`config.mk`:
```
export PLATFORM = ihp-sg13g2
export DESIGN_NAME = tick_uart_tx
export DESIGN_NICKNAME = d
export VERILOG_FILES = /design/src/rtl/tick_uart_tx.sv
export SDC_FILE = /design/constraint.sdc
export NUM_CORES = 1
export LEC_CHECK = 0
export BUFFER_PORTS_ARGS = -buffer_cell sg13g2_buf_2
export CORE_AREA = 18 18 87 90
export CTS_CLUSTER_SIZE = 7
export DETAILED_ROUTE_END_ITERATION = 10
export DIE_AREA = 0 0 105 108
export PLACE_DENSITY = 0.61
export SLEW_MARGIN = 20
export SYNTH_ARGS = -nofsm -noshare
export SYNTH_HDL_FRONTEND = slang
export SYNTH_SLANG_ARGS = --single-unit
```
`constraint.sdc`:
```
create_clock -name clk -period 1.3 [get_ports clk]
set_input_delay 0.26 -clock clk [delete_from_list [all_inputs] [get_ports clk]]
set_output_delay 0.26 -clock clk [all_outputs]
set_load 0.1 [all_outputs]
```
`src/rtl/tick_uart_tx.sv`:
```
`default_nettype none
// ============================================================================
// Module   : tick_uart_tx
// Brief    : Async serial transmitter whose bit timing comes from an external
//            strobe; one start bit, DATA_W data bits LSB-first, STOP_BITS stops.
// Revision : 1.0 - initial release
// ============================================================================
module tick_uart_tx #(
    parameter int DATA_W     = 8,
    parameter int STOP_BITS  = 1,
    parameter int TICK_LEVEL = 0
) (
    input  logic              clk,
    input  logic              rst,
    input  logic              tick,
    input  logic [DATA_W-1:0] data_in,
    input  logic              valid_in,
    output logic              ready_out,
    output logic              tx,
    output logic              busy,
    output logic              done
);

    localparam int              c_cnt_w     = $clog2(DATA_W);
    localparam logic [c_cnt_w-1:0] c_last_bit = c_cnt_w'(DATA_W - 1);
    localparam logic            c_stop_last = 1'(STOP_BITS - 1);
    localparam logic            c_tick_lvl  = 1'(TICK_LEVEL);

    typedef enum logic [2:0] {
        S_IDLE  = 3'd0,
        S_ALIGN = 3'd1,
        S_START = 3'd2,
        S_DATA  = 3'd3,
        S_STOP  = 3'd4
    } state_t;

    state_t               r_state;
    state_t               w_state_nx;
    logic [DATA_W-1:0]    r_shreg;
    logic [DATA_W-1:0]    w_shreg_nx;
    logic [c_cnt_w-1:0]   r_bit_cnt;
    logic [c_cnt_w-1:0]   w_bit_cnt_nx;
    logic                 r_stop_cnt;
    logic                 w_stop_cnt_nx;
    logic                 r_tx;
    logic                 w_tx_nx;
    logic                 r_done;
    logic                 w_done_nx;
    logic                 w_strobe;

    assign w_strobe  = (tick == c_tick_lvl);
    assign ready_out = (r_state == S_IDLE);
    assign busy      = (r_state != S_IDLE);
    assign tx        = r_tx;
    assign done      = r_done;

    always_ff @(posedge clk) begin
        if (rst) begin
            r_state    <= S_IDLE;
            r_shreg    <= '0;
            r_bit_cnt  <= '0;
            r_stop_cnt <= 1'b0;
            r_tx       <= 1'b1;
            r_done     <= 1'b0;
        end else begin
            r_state    <= w_state_nx;
            r_shreg    <= w_shreg_nx;
            r_bit_cnt  <= w_bit_cnt_nx;
            r_stop_cnt <= w_stop_cnt_nx;
            r_tx       <= w_tx_nx;
            r_done     <= w_done_nx;
        end
    end

    // Every transition except acceptance waits for a strobe; otherwise hold.
    always_comb begin
        w_state_nx    = r_state;
        w_shreg_nx    = r_shreg;
        w_bit_cnt_nx  = r_bit_cnt;
        w_stop_cnt_nx = r_stop_cnt;
        w_tx_nx       = r_tx;
        w_done_nx     = 1'b0;
        case (r_state)
            S_IDLE: begin
                w_tx_nx = 1'b1;
                if (valid_in) begin
                    w_state_nx    = S_ALIGN;
                    w_shreg_nx    = data_in;
                    w_bit_cnt_nx  = '0;
                    w_stop_cnt_nx = 1'b0;
                end
            end
            S_ALIGN: begin
                if (w_strobe) begin
                    w_state_nx = S_START;
                    w_tx_nx    = 1'b0;
                end
            end
            S_START: begin
                if (w_strobe) begin
                    w_state_nx   = S_DATA;
                    w_tx_nx      = r_shreg[0];
                    w_shreg_nx   = r_shreg >> 1;
                    w_bit_cnt_nx = '0;
                end
            end
            S_DATA: begin
                if (w_strobe) begin
                    if (r_bit_cnt == c_last_bit) begin
                        // Counter parks at its terminal value instead of wrapping.
                        w_state_nx    = S_STOP;
                        w_tx_nx       = 1'b1;
                        w_stop_cnt_nx = 1'b0;
                    end else begin
                        w_bit_cnt_nx = r_bit_cnt + c_cnt_w'(1);
                        w_tx_nx      = r_shreg[0];
                        w_shreg_nx   = r_shreg >> 1;
                    end
                end
            end
            S_STOP: begin
                if (w_strobe) begin
                    if (r_stop_cnt == c_stop_last) begin
                        w_state_nx = S_IDLE;
                        w_done_nx  = 1'b1;
                        w_tx_nx    = 1'b1;
                    end else begin
                        w_stop_cnt_nx = 1'b1;
                    end
                end
            end
            default: begin
                w_state_nx = S_IDLE;
                w_tx_nx    = 1'b1;
            end
        endcase
    end

endmodule
`default_nettype wire

```
==> run metrics, run 1 <==
# IOs=16; pin count of the biggest net entering global routing=9; Metal4 WL post-DR=63 um; initial antenna violation count=0; drt wl/cell=18.8 um; Hold EP=r_state[2]; clock power share=19.9%; total wire length=2830 um; Detailed Routing Iterations Pass 1=4; share of cells above drive strength 1=17.3%; count of final setup violators=0; total of max-cap violations=0; clock buffer depth=2; Post-synth top flop=dfrbpq_1; mapped cell area=1690 um^2; Max Transition Viols Final=0; total congestion overflow=0; Netlist cell types=20; vias in the first global route=834; CTS tree=done; pins over their fanout limit=0; Ys Warns=1; Worst Path Required=1.04 ns; worst setup margin=0.203 ns; overall die height=108 um; Sequential Power Share=65.2%; routed vias=800; Final nets=161; Global Route Usage Sum=4.00%; Inserted Clock Buffers=5; DRC Markers=0; Worst-Skew Late Latency=0.19 ns; Final GP Congestion=0.467; status=finished clean; post-route ant nets=0; die area=11300 um^2; Top Layer Used=Metal4; post-layout instance area=1990 um^2; crit share post-route=84.3%; critical path type=reg -> out; post-CTS sizing=0; # Taps=0; area delta synth->final=17.7%; CP Max Fanout=5; Max-slew headroom=90.5%; Core Area=4670 um^2; RSZ-0062 raised after global routing=false; Seq cells post-synth=16; net switching power=0.225 mW; Worst Tran Pin Value=0.237 ns; top cells by count, synth=nand2_1 (17), dfrbpq_1 (16), a21oi_1 (13); dominant cell type by area after synthesis=dfrbpq_1; CTS clk-pin slew, worst paths=0.05 ns; CP Data Arrival Time=0.84 ns; DRT iter0 DRCs=47; Place WS=0.251 ns; startpoint types=flip-flop; FF-to-FF path depth=4; cell-internal power=0.864 mW; Post-DP HPWL=2250 um; Max H-tree Level=2; hold buffers post-CTS=0; Syn Area/Cell=15.5 um^2; # fillers=295; initial core utilization=36.1%; top-area cell type share of the netlist area=46.5%; Post-Syn Instances=109; FF-to-FF Start=r_bit_cnt[0]; synth top area cells=dfrbpq_1 (46%), mux2_1 (8.6%), nand2_1 (7.3%), a21oi_1 (7.0%), nor2b_1 (4.3%); most frequent cell after synthesis=nand2_1; Logic pwr share=14.9%; Reg2Reg Setup Slack=0.27 ns; number of cell rows=18; HP Class=in -> reg; post-synthesis sequential area ratio=46.5%; leakage power=174 nW; hold depth=2; routed vias/inst=5.33; first-pass GRT wire length=5030 um; Period minus WS final=1.10 ns; Port Buffers=15; Peak supply drop=4530 uV; root buf cell=buf_2; Final Hold Fails=0; Worst R2R End=r_shreg[6]; placed inst area=1920 um^2; Antenna diodes=0; Metal2 Wirelength=1550 um; achievable frequency=912 MHz; CTS sink cnt=16; Worst Setup End Kind=output port; power per cell area=548 nW/um^2; Metal3 WL=1210 um; die span in x=105 um; postcts setup bufs=0; worst hold start=rst; switch share=20.6%; Max Clock Skew=0.0107 ns
[kinds of logic (layout without fill, tap and decap cells)]
logic type | Yosys count | in the layout | share of synthesized area (%)
AO/OA/AOI/OAI | 17 | 17 | 9.25
buffers and inverters | 13 | 39 | 7.63
flip-flops | 16 | 16 | 46.5
multiplexers | 8 | 8 | 8.60
other | 1 | 16 | 0.430
AND/OR/NAND/NOR | 54 | 54 | 27.6
[routing by layer]
layer,global-route usage [%],vias to the layer above
Metal2,10.1,342
Metal5,0,-
Metal3,6.16,14
Metal4,0.164,0
Metal1,-,444
[registers in the layout, indices dropped and copies added, names as in the netlist]
register	cells
r_bit_cnt	3
r_state	3
r_shreg	8
tx	1
done	1
[cell type report]
type | instances | area, um^2 | share of cell area (%)
timing repair buffer | 23 | 194 | 9.77
sequential | 16 | 786 | 39.5
inverter | 8 | 49.0 | 2.47
tie | 16 | 116 | 5.84
clock buffer | 8 | 67.1 | 3.38
multi-input combinational | 79 | 775 | 39.0
[stage by stage]
stage               TNS (ns)  cells  util (%)  hold WS (ns)  total power [mW]
floorplan            -0.0663    124         -         0.266             0.848
global placement           0    142      41.1         0.282             0.881
detailed placement         0    142      41.1         0.286             0.883
CTS                        0    150      42.5         0.225              1.10
global route               0    150      42.5         0.227              1.13
finish                     0    150      42.5         0.228              1.09
[worst max-delay path, cell delays in order, from the launching register on]
cell and delay (ns):
dfrbpq_1 0.23, nor3_2 0.16, buf_2 0.26
[worst max path at each step]
stage | slack, ns | start | to
after detailed placement | 0.25 | tick | r_shreg[4]
after floorplan | -0.07 | r_state[1] | busy
final | 0.20 | r_state[0] | ready_out
after global routing | 0.13 | r_state[2] | ready_out
after global placement | 0.24 | tick | r_shreg[4]
after CTS | 0.19 | r_state[0] | ready_out
[cells in the final DEF, fill, tap and decap left out]
master	count
a21oi_1	13
a22oi_1	1
and2_1	1
buf_1	11
buf_2	20
dfrbpq_1	15
dfrbpq_2	1
inv_1	7
inv_4	1
mux2_1	8
nand2_1	17
nand2_2	1
nand2b_1	3
nand3_1	6
nand4_1	3
nor2_1	8
nor2b_1	8
nor2b_2	2
nor3_2	1
nor4_1	4
o21ai_1	3
tiehi	16
[power groups by stage]
stage | Combinational, mW | Sequential [mW] | Clock [mW]
after floorplan | 0.127 | 0.722 | 0
after global placement | 0.160 | 0.720 | 0
after detailed placement | 0.163 | 0.721 | 0
after CTS | 0.163 | 0.710 | 0.225
after global routing | 0.177 | 0.712 | 0.246
final | 0.162 | 0.710 | 0.217
Note: power is estimated with default switching activity, not from simulation.
==> run 2: changes to the inputs <==
--- a/config.mk
+++ b/config.mk
@@ -10,7 +10,7 @@
 export CTS_CLUSTER_SIZE = 7
 export DETAILED_ROUTE_END_ITERATION = 10
 export DIE_AREA = 0 0 105 108
-export PLACE_DENSITY = 0.61
+export PLACE_DENSITY = 0.63
 export SLEW_MARGIN = 20
 export SYNTH_ARGS = -nofsm -noshare
 export SYNTH_HDL_FRONTEND = slang
==> constraint.sdc (replaced) <==
create_clock -name clk -period 1 [get_ports clk]
set_input_delay 0.2 -clock clk [delete_from_list [all_inputs] [get_ports clk]]
set_output_delay 0.2 -clock clk [all_outputs]
set_load 0.1 [all_outputs]
==> run 2 against run 1 <==
Net effect: total power rose by 32%; combinational power rose by 46%; clock-buffer cell count did not move; global-route usage fell by 0.13 points; sequential share of layout area fell by 1.8 points; critical path type unchanged; critical endpoint unchanged; largest cell class unchanged.
==> run metrics, run 2 (same netlist as run 1, synthesis figures left out) <==
Detailed Routing Iterations Pass 1=4 (unchanged); Largest regs=r_shreg x8, r_bit_cnt x3, r_state x3; total wire length=2940 um (+3.9%); DRC Markers=0 (unchanged); Logic pwr share=16.5% (+1.6 points); Post-DP HPWL=2320 um (+3.1%); Most flops, register=r_shreg; Worst Setup End Kind=output port; Finished Core Util=44.8% (+2.2 points); dpl cells=145 (+2.1%); die span in x=105 um (unchanged); drt wl/cell=18.7 um (-0.74%); CP max stage cell=dfrbpq_2; DRT iter0 DRCs=54 (+15%); number of cell rows=18 (unchanged); Final nets=168 (+4.3%); share of cells above drive strength 1=19.7% (+2.4 points); pins over their fanout limit=0 (unchanged); RSZ-0062 raised after global routing=false; overall die height=108 um (unchanged); pin count of the biggest net entering global routing=9 (unchanged); Max Transition Viols Final=0 (unchanged); crit share post-route=92.3%; CTS clk-pin slew, worst paths=0.05 ns (about the same); Reg2Reg Setup Slack=0.08 ns (-0.19 ns); net switching power=0.293 mW (+30%); Worst-Skew Late Latency=0.18 ns (about the same); power per cell area=688 nW/um^2 (+25%); commonest non-fill, non-tap cells in the layout=buf_2 (20), nand2_1 (17), tiehi (16), buf_1 (15); CP Max Fanout=4 (-1); first-pass GRT wire length=4850 um (-3.6%); Max H-tree Level=2 (unchanged); die area=11300 um^2 (unchanged); initial core utilization=36.1% (unchanged); Port Buffers=15 (unchanged); area delta synth->final=23.9%; clock power share=19.2% (-0.7 points); Sequential Power Share=64.3% (-0.9 points); total power=1.44 mW (+32%); CTS tree=done; Period minus WS final=0.923 ns; # Taps=0 (unchanged); switch share=20.4% (-0.28 points); Antenna diodes=0 (unchanged); CP Data Arrival Time=0.72 ns (-0.12 ns); Inserted Clock Buffers=5 (unchanged); leakage power=165 nW (-5.4%); HP Class=in -> reg; critical path type=reg -> out; Max-slew headroom=91.5% (+0.94 points); most common cell after layout, fill and taps aside=buf_2; Final GP Congestion=0.467 (about the same); vias in the first global route=810 (-2.9%); clock buffer depth=2 (unchanged); cell chain of the critical path=nor3_2 > buf_8; count of final setup violators=0 (unchanged); status=finished clean; crit-path max cell delay=0.20 ns (-0.06 ns); post-route ant nets=0 (unchanged); routed vias/inst=5.02 (-5.9%); achievable frequency=1080 MHz; Layout Cells excl Fill=157 (+4.7%); initial antenna violation count=0 (unchanged); root buf cell=buf_2; Worst Path Required=0.80 ns (-0.24 ns); Worst Tran Pin Value=0.214 ns (-0.0237 ns); Core Area=4670 um^2 (unchanged); Max Clock Skew=0.0106 ns (-0.000131 ns); CTS sink cnt=16 (unchanged); max reg flops=8 (unchanged); startpoint types=flip-flop; cell-internal power=1.14 mW (+32%); total of max-cap violations=0 (unchanged); Global Route Usage Sum=3.87% (-0.13 points); Final Hold Fails=0 (unchanged); Peak supply drop=6600 uV (+46%); total congestion overflow=0 (unchanged); hold buffers post-CTS=0 (unchanged); # IOs=16 (unchanged); routed vias=788 (-1.5%)
run 2: cell types whose count changed in the layout (fill, tap and decap cells not counted), sizes merged:
cell and delta:
buf +7
run 2: repair_timing:
item	CTS	global route
gates resized for setup	3	4
setup buffers	0	4
gates cloned	0	0
endpoints found under the hold margin	0	0
setup endpoints to repair	2	4
pin swaps	0	1
run 2: power by group through the flow:
stage	combinational (mW)	sequential [mW]	clock [mW]
global route	0.258	0.925	0.326
global placement	0.210	0.937	0
floorplan	0.164	0.938	0
CTS	0.227	0.924	0.289
detailed placement	0.215	0.938	0
finish	0.237	0.924	0.277
run 2: path summary, 6_finish.rpt:
kind                start           end  depth (start not counted)
max            r_state[0]     ready_out                          2
min            data_in[7]    r_shreg[7]                          4
max reg2reg    r_state[1]    r_shreg[3]                          4
min reg2reg  r_bit_cnt[2]  r_bit_cnt[2]                          2
run 2: final cells by class:
type,count,area (um^2)
Inverter,8,49.0
Timing Repair Buffer,30,294
Multi-Input combinational cell,79,775
Sequential cell,16,789
Fill cell,308,2580
Clock buffer,8,67.1
Tie cell,16,116
run 2: per-stage QoR:
stage | area (um^2) | worst slack [ns] | hold slack, ns | setup TNS [ns]
final | 2090 | 0.0775 | 0.259 | 0
after global routing | 2090 | 0.00368 | 0.263 | 0
after CTS | 2030 | -0.00829 | 0.260 | -0.00829
after detailed placement | 1940 | 0.0414 | 0.286 | 0
after global placement | 1940 | 0.0459 | 0.284 | 0
after floorplan | 1810 | -0.306 | 0.266 | -0.410
run 2: per-layer routing:
metal	routed length [um]	GRT usage (%)
Metal5	0	0
Metal3	1270	5.71
Metal4	44	0
Metal2	1620	10.2
run 2: critical path: cells and delay by family (launching register included):
family        cells  cell delay (ns)
flops             1             0.20
simple gates      1             0.18
buf+inv           1             0.16
==> run 3: changes to the inputs <==
--- a/config.mk
+++ b/config.mk
@@ -6,11 +6,12 @@
 export NUM_CORES = 1
 export LEC_CHECK = 0
 export BUFFER_PORTS_ARGS = -buffer_cell sg13g2_buf_2
-export CORE_AREA = 18 18 87 90
+export CORE_AREA = 18 18 89 92
 export CTS_CLUSTER_SIZE = 7
 export DETAILED_ROUTE_END_ITERATION = 10
-export DIE_AREA = 0 0 105 108
-export PLACE_DENSITY = 0.63
+export DIE_AREA = 0 0 107 110
+export PLACE_DENSITY = 0.61
+export SKIP_CTS_REPAIR_TIMING = 1
 export SLEW_MARGIN = 20
 export SYNTH_ARGS = -nofsm -noshare
 export SYNTH_HDL_FRONTEND = slang
==> constraint.sdc (replaced) <==
create_clock -name clk -period 1 [get_ports clk]
set_input_delay 0.1 -clock clk [delete_from_list [all_inputs] [get_ports clk]]
set_output_delay 0.1 -clock clk [all_outputs]
set_load 0.1 [all_outputs]
==> run 3 against run 2 <==
Net effect: final cell count decreased by 2.5%; clock-buffer cell count unchanged; combinational power about the same; core utilization fell by 3.5 points; total power grew 6.7%; critical path depth grew 1; sequential power grew 0.4%; largest power group unchanged.
==> run metrics, run 3 (same netlist as run 1, synthesis figures left out) <==
status=finished clean; hold depth=2 (-2); Final GP Congestion=0.477 (+2.1%); total wire length=2970 um (+0.99%); HP Class=in -> reg; # IOs=16 (unchanged); initial core utilization=33.3% (-2.8 points); Worst-Skew Late Latency=0.18 ns (about the same); Period minus WS final=0.934 ns (+0.0116 ns); FF-to-FF Start=r_state[1]; clock buffer depth=2 (unchanged); worst hold start=rst; Worst R2R End=r_shreg[7]; Most flops, register=r_shreg; CP Data Arrival Time=0.83 ns (+0.11 ns); Final nets=164 (-2.4%); total of max-cap violations=0 (unchanged); pin count of the biggest net entering global routing=9 (unchanged); number of cell rows=19 (+1); vias in the first global route=824 (+1.7%); total congestion overflow=0 (unchanged); initial antenna violation count=0 (unchanged); Peak supply drop=7560 uV (+15%); post-route ant nets=0 (unchanged); Final Hold Fails=0 (unchanged); die area=11800 um^2 (+3.8%); Hold EP=r_state[2]; Port Buffers=15 (unchanged); share of cells above drive strength 1=20.9% (+1.2 points); CTS sink cnt=16 (unchanged); commonest non-fill, non-tap cells in the layout=nand2_1 (17), tiehi (16), buf_2 (16), dfrbpq_1 (14), a21oi_1 (13); Max Clock Skew=0.00255 ns (-0.00806 ns); routed vias=791 (+0.38%); Max H-tree Level=2 (unchanged); DRT iter0 DRCs=49 (-9.3%); achievable frequency=1070 MHz (-1.2%); routed vias/inst=5.17 (+3.0%); Reg2Reg Setup Slack=0.07 ns (about the same); Inserted Clock Buffers=5 (unchanged); dpl cells=145 (unchanged); CP Max Fanout=5 (+1); first-pass GRT wire length=4840 um (-0.29%); crit-path max cell delay=0.21 ns (about the same); most common cell after layout, fill and taps aside=nand2_1; # Taps=0 (unchanged); count of final setup violators=0 (unchanged); Finished Core Util=41.2% (-3.5 points); Max-slew headroom=91.4% (about the same); Antenna diodes=0 (unchanged); power per cell area=734 nW/um^2 (+6.7%); crit share post-route=93.4% (+1.2 points); overall die height=110 um (+1.9%); die span in x=107 um (+1.9%); startpoint types=flip-flop; Largest regs=r_shreg x8, r_bit_cnt x3, r_state x3; leakage power=193 nW (+17%); Core Area=5070 um^2 (+8.5%); Worst Tran Pin Value=0.215 ns (+0.00108 ns); Global Route Usage Sum=3.84% (-0.033 points); Layout Cells excl Fill=153 (-2.5%); FF-to-FF path depth=5 (+1); drt wl/cell=19.4 um (+3.6%); DRC Markers=0 (unchanged); Worst Setup End Kind=output port; Max Transition Viols Final=0 (unchanged); cell chain of the critical path=buf_2 > nor3_2 > buf_8; CP max stage cell=dfrbpq_2; CTS clk-pin slew, worst paths=0.04 ns (about the same); critical path type=reg -> out; Post-DP HPWL=2380 um (+2.6%); RSZ-0062 raised after global routing=false; area delta synth->final=23.9% (unchanged); Worst Path Required=0.90 ns (+0.10 ns); pins over their fanout limit=0 (unchanged); max reg flops=8 (unchanged); Detailed Routing Iterations Pass 1=4 (unchanged); CTS tree=done; root buf cell=buf_4
-- run 3: changes by cell type in the layout (fill, tap and decap cells not counted) --
cell      change
nor4_1        -1
dfrbpq_2      -1
buf_4         +6
buf_1         -5
nor4_2        +1
buf_8         -1
dfrbpq_1      +1
buf_2         -4
-- run 3: routing by layer --
metal	global-route usage, %	up-vias	wire (um)
Metal3	6.38	2	1360
Metal4	0	0	4
Metal2	9.21	343	1600
Metal1	-	446	-
Metal5	0	-	0
-- run 3: where the power goes --
part | switching (mW) | internal (mW)
Combinational | 0.133 | 0.103
Clock | 0.152 | 0.217
Sequential | 0.0169 | 0.911
-- run 3: stage by stage --
step           setup TNS, ns  power [mW]  hold slack (ns)  setup slack, ns  area [um^2]
2_1_floorplan         -0.302        1.10            0.226           -0.206         1810
3_3_place_gp               0        1.15            0.276           0.0780         1940
3_5_place_dp               0        1.15            0.284           0.0602         1940
4_1_cts              -0.0684        1.52           0.0935          -0.0499         2040
5_1_grt                    0        1.60            0.110          0.00265         2090
6_report                   0        1.53           0.0954           0.0658         2090
-- run 3: layout make-up --
type / instances / area, um^2
sequential: 16 / 787
inverter: 8 / 49.0
clock buffer: 8 / 94.3
tie: 16 / 116
fill: 335 / 2980
multi-input combinational: 79 / 786
timing repair buffer: 26 / 258
-- run 3: critical path, delay by kind of cell (launching register included) --
kind | cells | cell delay (ns)
AND/OR/NAND/NOR | 1 | 0.18
flip-flops | 1 | 0.21
buffers and inverters | 2 | 0.27
-- run 3: worst max-delay path by stage --
stage	cells after the start	from	slack, ns	to
6_report	3	r_state[2]	0.07	ready_out
5_1_grt	5	r_state[1]	0.003	r_shreg[7]
4_1_cts	3	r_state[2]	-0.05	ready_out
3_5_place_dp	6	r_state[1]	0.06	r_shreg[0]
3_3_place_gp	6	r_state[1]	0.08	r_shreg[0]
2_1_floorplan	3	r_state[1]	-0.21	busy
